## src/rtl/operand_fetch_pkg.sv

```systemverilog
// Shared ALU definitions: datapath widths, register-file geometry, ALU
// opcode encodings and the operand-fetch occupancy states.
package operand_fetch_pkg;

  localparam int unsigned XLEN = 32;
  localparam int unsigned NREG = 32;
  localparam int unsigned RAW  = $clog2(NREG);
  localparam int unsigned OPW  = 4;

  typedef enum logic [OPW-1:0] {
    alu_add  = 4'd0,
    alu_sub  = 4'd1,
    alu_and  = 4'd2,
    alu_or   = 4'd3,
    alu_xor  = 4'd4,
    alu_sll  = 4'd5,
    alu_srl  = 4'd6,
    alu_sra  = 4'd7,
    alu_slt  = 4'd8,
    alu_sltu = 4'd9
  } alu_op_e;

  // Whether the output slot toward the ALU currently holds an instruction.
  typedef enum logic {
    of_empty = 1'b0,
    of_full  = 1'b1
  } of_state_e;

  // A writeback that really lands in the register file and targets addr.
  function automatic logic wb_hits(input logic we, input logic [RAW-1:0] waddr,
                                   input logic [RAW-1:0] addr);
    return we && (waddr != '0) && (waddr == addr);
  endfunction

endpackage

```

## src/rtl/operand_fetch_reg_file.sv

```systemverilog
// reg_file_2r1w: NREG x XLEN register file, two combinational read ports
// with write-to-read bypass, one synchronous write port, async active-low
// clear. Register 0 reads as zero and ignores writes.
//   clk, rst_n        clock / async active-low clear
//   we, waddr, wdata  write port (takes effect on rising clk)
//   raddrN, rdataN    combinational read ports (N = 1, 2)
module reg_file_2r1w #(
  parameter int unsigned XLEN = operand_fetch_pkg::XLEN,
  parameter int unsigned NREG = operand_fetch_pkg::NREG,
  parameter int unsigned AW   = operand_fetch_pkg::RAW
) (
  input  logic            clk,
  input  logic            rst_n,
  input  logic            we,
  input  logic [AW-1:0]   waddr,
  input  logic [XLEN-1:0] wdata,
  input  logic [AW-1:0]   raddr1,
  output logic [XLEN-1:0] rdata1,
  input  logic [AW-1:0]   raddr2,
  output logic [XLEN-1:0] rdata2
);
  import operand_fetch_pkg::*;

  logic [NREG-1:0][XLEN-1:0] mem;

  always_ff @(posedge clk or negedge rst_n) begin
    if (!rst_n) begin
      mem <= '0;
    end else if (we && (waddr != '0)) begin
      mem[waddr] <= wdata;
    end
  end

  // Same-cycle writeback is forwarded so a reader never sees the stale value.
  always_comb begin
    rdata1 = '0;
    if (raddr1 != '0) begin
      rdata1 = wb_hits(we, waddr, raddr1) ? wdata : mem[raddr1];
    end
  end

  always_comb begin
    rdata2 = '0;
    if (raddr2 != '0) begin
      rdata2 = wb_hits(we, waddr, raddr2) ? wdata : mem[raddr2];
    end
  end

endmodule

```

## src/rtl/operand_fetch.sv

```systemverilog
// operand_fetch: decode-to-ALU stage. Reads two source operands (with
// writeback bypass), registers them together with rd/opcode behind a
// single-entry valid/ready slot, and keeps held operands coherent with
// writebacks while the ALU stalls.
//   in_valid/in_ready     upstream handshake
//   rs1_addr, rs2_addr    source register addresses
//   rd_addr_in, op_in     passed through to rd_addr_out, op_out
//   wb_en/wb_addr/wb_data register writeback port
//   flush                 discard held and incoming instruction
//   out_valid/out_ready   ALU handshake; rs1, rs2 operand values
module operand_fetch #(
  parameter int unsigned XLEN = operand_fetch_pkg::XLEN,
  parameter int unsigned NREG = operand_fetch_pkg::NREG,
  parameter int unsigned OPW  = operand_fetch_pkg::OPW
) (
  input  logic                    clk,
  input  logic                    rst_n,
  input  logic                    in_valid,
  output logic                    in_ready,
  input  logic [$clog2(NREG)-1:0] rs1_addr,
  input  logic [$clog2(NREG)-1:0] rs2_addr,
  input  logic [$clog2(NREG)-1:0] rd_addr_in,
  input  logic [OPW-1:0]          op_in,
  input  logic                    wb_en,
  input  logic [$clog2(NREG)-1:0] wb_addr,
  input  logic [XLEN-1:0]         wb_data,
  input  logic                    flush,
  output logic                    out_valid,
  input  logic                    out_ready,
  output logic [XLEN-1:0]         rs1,
  output logic [XLEN-1:0]         rs2,
  output logic [$clog2(NREG)-1:0] rd_addr_out,
  output logic [OPW-1:0]          op_out
);
  import operand_fetch_pkg::*;

  localparam int unsigned AW = $clog2(NREG);

  of_state_e       state, state_next;
  logic            capture, stall;
  logic [AW-1:0]   held_rs1, held_rs2;
  logic [AW-1:0]   raddr1, raddr2;
  logic [XLEN-1:0] rdata1, rdata2;

  assign out_valid = (state == of_full);
  assign in_ready  = !out_valid || out_ready;
  assign capture   = in_valid && in_ready && !flush;
  assign stall     = out_valid && !out_ready;

  // While stalled the read ports look at the held addresses, so reloading
  // from them each cycle picks up any matching writeback via the bypass.
  assign raddr1 = stall ? held_rs1 : rs1_addr;
  assign raddr2 = stall ? held_rs2 : rs2_addr;

  reg_file_2r1w #(
    .XLEN (XLEN),
    .NREG (NREG),
    .AW   (AW)
  ) u_rf (
    .clk    (clk),
    .rst_n  (rst_n),
    .we     (wb_en),
    .waddr  (wb_addr),
    .wdata  (wb_data),
    .raddr1 (raddr1),
    .rdata1 (rdata1),
    .raddr2 (raddr2),
    .rdata2 (rdata2)
  );

  always_ff @(posedge clk or negedge rst_n) begin
    if (!rst_n) begin
      state <= of_empty;
    end else begin
      state <= state_next;
    end
  end

  always_comb begin
    state_next = state;
    if (flush) begin
      state_next = of_empty;
    end else if (capture) begin
      state_next = of_full;
    end else if (out_ready) begin
      state_next = of_empty;
    end
  end

  always_ff @(posedge clk or negedge rst_n) begin
    if (!rst_n) begin
      rs1         <= '0;
      rs2         <= '0;
      held_rs1    <= '0;
      held_rs2    <= '0;
      rd_addr_out <= '0;
      op_out      <= '0;
    end else if (capture) begin
      rs1         <= rdata1;
      rs2         <= rdata2;
      held_rs1    <= rs1_addr;
      held_rs2    <= rs2_addr;
      rd_addr_out <= rd_addr_in;
      op_out      <= op_in;
    end else if (stall) begin
      rs1 <= rdata1;
      rs2 <= rdata2;
    end
  end

endmodule

```

## config.mk

```make
export PLATFORM = asap7
export DESIGN_NAME = operand_fetch
export DESIGN_NICKNAME = d
export VERILOG_FILES = /design/src/rtl/operand_fetch_pkg.sv /design/src/rtl/operand_fetch_reg_file.sv /design/src/rtl/operand_fetch.sv
export SDC_FILE = /design/constraint.sdc
export NUM_CORES = 2
export LEC_CHECK = 0
export ABC_AREA = 1
export BUFFER_PORTS_ARGS = -buffer_cell BUFx4_ASAP7_75t_R
export CAP_MARGIN = 25
export CORE_UTILIZATION = 55
export CORNER = TC
export CTS_CLUSTER_DIAMETER = 20
export DETAILED_ROUTE_END_ITERATION = 7
export HOLD_SLACK_MARGIN = 2.0
export PLACE_DENSITY = 0.73
export SYNTH_ARGS = -nofsm -noshare
export SYNTH_HDL_FRONTEND = slang
export SYNTH_SLANG_ARGS = --single-unit
export TNS_END_PERCENT = 50
```

## constraint.sdc

```tcl
# times in ps, capacitances in fF
create_clock -name clk -period 558 [get_ports clk]
set_input_delay 83.7 -clock clk [delete_from_list [all_inputs] [get_ports clk]]
set_output_delay 83.7 -clock clk [all_outputs]
set_load 0.5 [all_outputs]
```

==> flow_summary.toml <==
[floorplan]
start_util = 0.553
num_rows = 167
die_area_sq_um = 2230
die_y_microns = 47.2
die_width_microns = 47.2
io-pin-count = 137
core_sq_um = 2040

[cts]
clk_pin_slew_ps = 16
clock_sinks = 1076
clockBufferDepth = 3
htreeDepth = 3
cts-root-buf = "BUFx16f"
cts_resized = 0
cts_tree = "built"
numCtsBuffers = 66
clock_latency_ps = 102

[cells_and_area]
fin_area_sq_um = 1220
drive_gt1_frac = 0.153
insertedDiodeCount = 0
nets = 9234
syn_to_final_growth_pct = 8.02

[yosys]
synth-compound-area-share = 0.378
synth_simple_gate_area_frac = 0.187
synth_xor_area_frac = 0.00128
syn_inst = 8346
synth.avg_cell_area_sq_um = 0.135
ys_ff_latch = 1076
synth_cell_types = 26
yosysSeqAreaShare = 0.363
ys_warn_count = 1
synth_area_sq_um = 1120
synth_comb_area_leader = "compound AO/OA/AOI/OAI gates"
synth_fa_ha_area_frac = 0

[timing]
period_needed_ps = 533
tns_ps = 0
setup_viol = 0
fin_crit_sh = 0.955
drv_slew = 4
tightest_slew_ps = 321
rsz0062_at_grt = "false"
clock_skew_ps = 12.1
timing.fmax_mhz = 1880
hold_viol = 0
max_slew_margin = -0.00297

[setup_path]
start_kind = "register"
crit_arrival_ps = 609
cp_slowest_cell = "DFFASRHQNx1"
required_ps = 634
path_delay_family = "buffers and inverters"
crit_path_max_fanout = 103
critPathKind = "register to register"
endpoint_kind = "register"
path_cells = "NOR2x2 > INVx2 > NAND2x1 > BUFx6f > BUFx24 > AOI21x1 > OAI21x1 > AOI21x1 > NOR3x1 > NAND2x1 > AOI21x1 > OAI21x1"
crit_path_frequent_cell = "AOI21x1"
cp_num_buf_inv = 3
cpPeakStageDelay_ps = 71

[power]
leakagePower_nw = 836
vdd_drop_max_mv = 3.08
sequentialPowerShare = 0.382
power_switching_mw = 3.09
swShare = 0.370
power.internal_mw = 5.26
p_comb_frac = 0.343
power.share.clock = 0.276
power.density_nw_per_um2 = 6880

[run_status]
outcome = "finished with violations"
violations = "max-slew violations"

[route]
drc_errors = 0
vias_per_cell = 9.09
num_vias = 87594
drt_iter0_drc = 1945
wl_per_cell_microns = 3.52
drtPass1Iterations = 4
routed_wl_mm = 33.9
drtAntennaViolNets = 0

[global_route]
grt_max_degree = 133
grt_usage = 0.180
grt_pass1_wl_mm = 48.6
overflow = 0
grt_pass1_vias = 74287

[placed_design]
dpl-instance-area_sq_um = 1180
dp_hpwl_mm = 21.0
finalWeightedCongestion = 0.600
portBuffers = 136

[min_path]
worstHoldPathType = "input pin to register"

[flow_run]
drv_cap = 0
## flip-flops by register name, summed over array words and instances, names as in the netlist
name,flops
u_rf.mem,992
rs1,32
rd_addr_out,5
out_valid,1
held_rs2,5
op_out,4
held_rs1,5
rs2,32
## cell usage after synthesis, drive strengths merged
cell type	instances	area [sq um]
AO21	322	28.2
AND3	17	1.49
OR3	4	0.350
AOI21	1672	195
BUF	832	65.0
XOR2	9	1.44
NOR2	818	71.7
AND2	4	0.350
NAND2	1268	111
INV	337	14.8
AND4	2	0.204
DFFASRHQN	1076	408
NOR3	128	20.5
NAND3	32	5.13
TIEHI	1	0.0437
OAI21	1072	125
OA21	752	76.7
## layout by cell type (no fill, tap or decap)
| master | n |
|---|---|
| BUFx2 | 30 |
| AND2x2 | 4 |
| DFFASRHQNx1 | 1076 |
| XOR2x2 | 9 |
| NAND3x1 | 32 |
| BUFx3 | 207 |
| AO21x1 | 320 |
| NAND2x2 | 3 |
| INVx8 | 2 |
| TIEHIx1 | 1076 |
| AOI21x1 | 1672 |
| CKINVDCx5p33 | 2 |
| OR3x1 | 4 |
| INVx5 | 2 |
| BUFx8 | 12 |
| NOR3x1 | 128 |
| AND3x1 | 17 |
| OAI21x1 | 1072 |
| NOR2x2 | 2 |
| BUFx12 | 1 |
| OA21x2 | 752 |
| BUFx10 | 42 |
| AND4x1 | 2 |
| BUFx24 | 66 |
| BUFx16f | 9 |
| INVx3 | 10 |
| AO21x2 | 2 |
| NOR2x1 | 816 |
| BUFx4 | 135 |
| INVx2 | 4 |
| BUFx6f | 118 |
| NAND2x1 | 1265 |
| INVx1 | 327 |
| INVx4 | 3 |
## worst paths after layout
check                           slack, ps       from             to  depth (start not counted)
worst max-delay path                   25  out_valid         rs1[6]                         12
max in group asynchronous             276      rst_n  u_rf.mem[381]                          5
min in group asynchronous              38      rst_n  u_rf.mem[162]                          3
worst max register to register         25  out_valid         rs1[6]                         12
worst min-delay path                   22      flush      out_valid                          3
worst min register to register         73    rs2[25]        rs2[25]                          3
## tightest hold or removal path, stage by stage
cell,delay [ps]
BUFx4,19
INVx1,9
AO21x1,23
## repair_timing
item                                   CTS  global route
endpoints found under the hold margin   43             0
setup endpoints to repair                0             4
setup buffers                            0             1
hold buffers                            22             0
## power groups by stage
stage	logic (mW)	registers (mW)	clock network [mW]
after global placement	2.78	3.22	0
after floorplan	2.36	3.16	0
final	2.86	3.19	2.30
after detailed placement	2.81	3.22	0
after CTS	2.82	3.18	2.30
after global routing	2.97	3.21	2.37
## metrics by stage
step | worst slack, ps | total power, mW | hold slack [ps] | instances | utilization
global route | 33.8 | 8.55 | 11.6 | 9640 | 0.597
CTS | 33.1 | 8.30 | 3.09 | 9637 | 0.596
detailed placement | 39.0 | 6.04 | 73.0 | 9497 | 0.577
floorplan | 148 | 5.52 | 62.5 | 9421 | -
finish | 25.3 | 8.35 | 22.3 | 9640 | 0.597
global placement | 42.6 | 6.00 | 72.8 | 9497 | 0.577
## kinds of logic after synthesis
group | after synthesis
buf+inv | 1169
xor+xnor | 9
compound gates | 3818
other cells | 1
simple gates | 2273
flops | 1076
## metal layers
layer	vias to the layer above	global-route usage	wire (microns)
M1	28495	-	-
M2	49865	0.431	10400
M3	8572	0.362	16400
M4	645	0.0659	6410
M5	17	0.0264	802
M6	0	0	16
M7	-	0	0
## cell type report
type,instances,area (sq um)
inverters,337,15.1
repair buffers,515,58.4
well taps,418,12.2
clock inverters,13,1.59
multi-input cells,6100,637
clock buffers,105,35.5
fillers,10458,821
tie cells,1076,47.1
flip-flops and latches,1076,408
(Power assumes the default switching activity.)
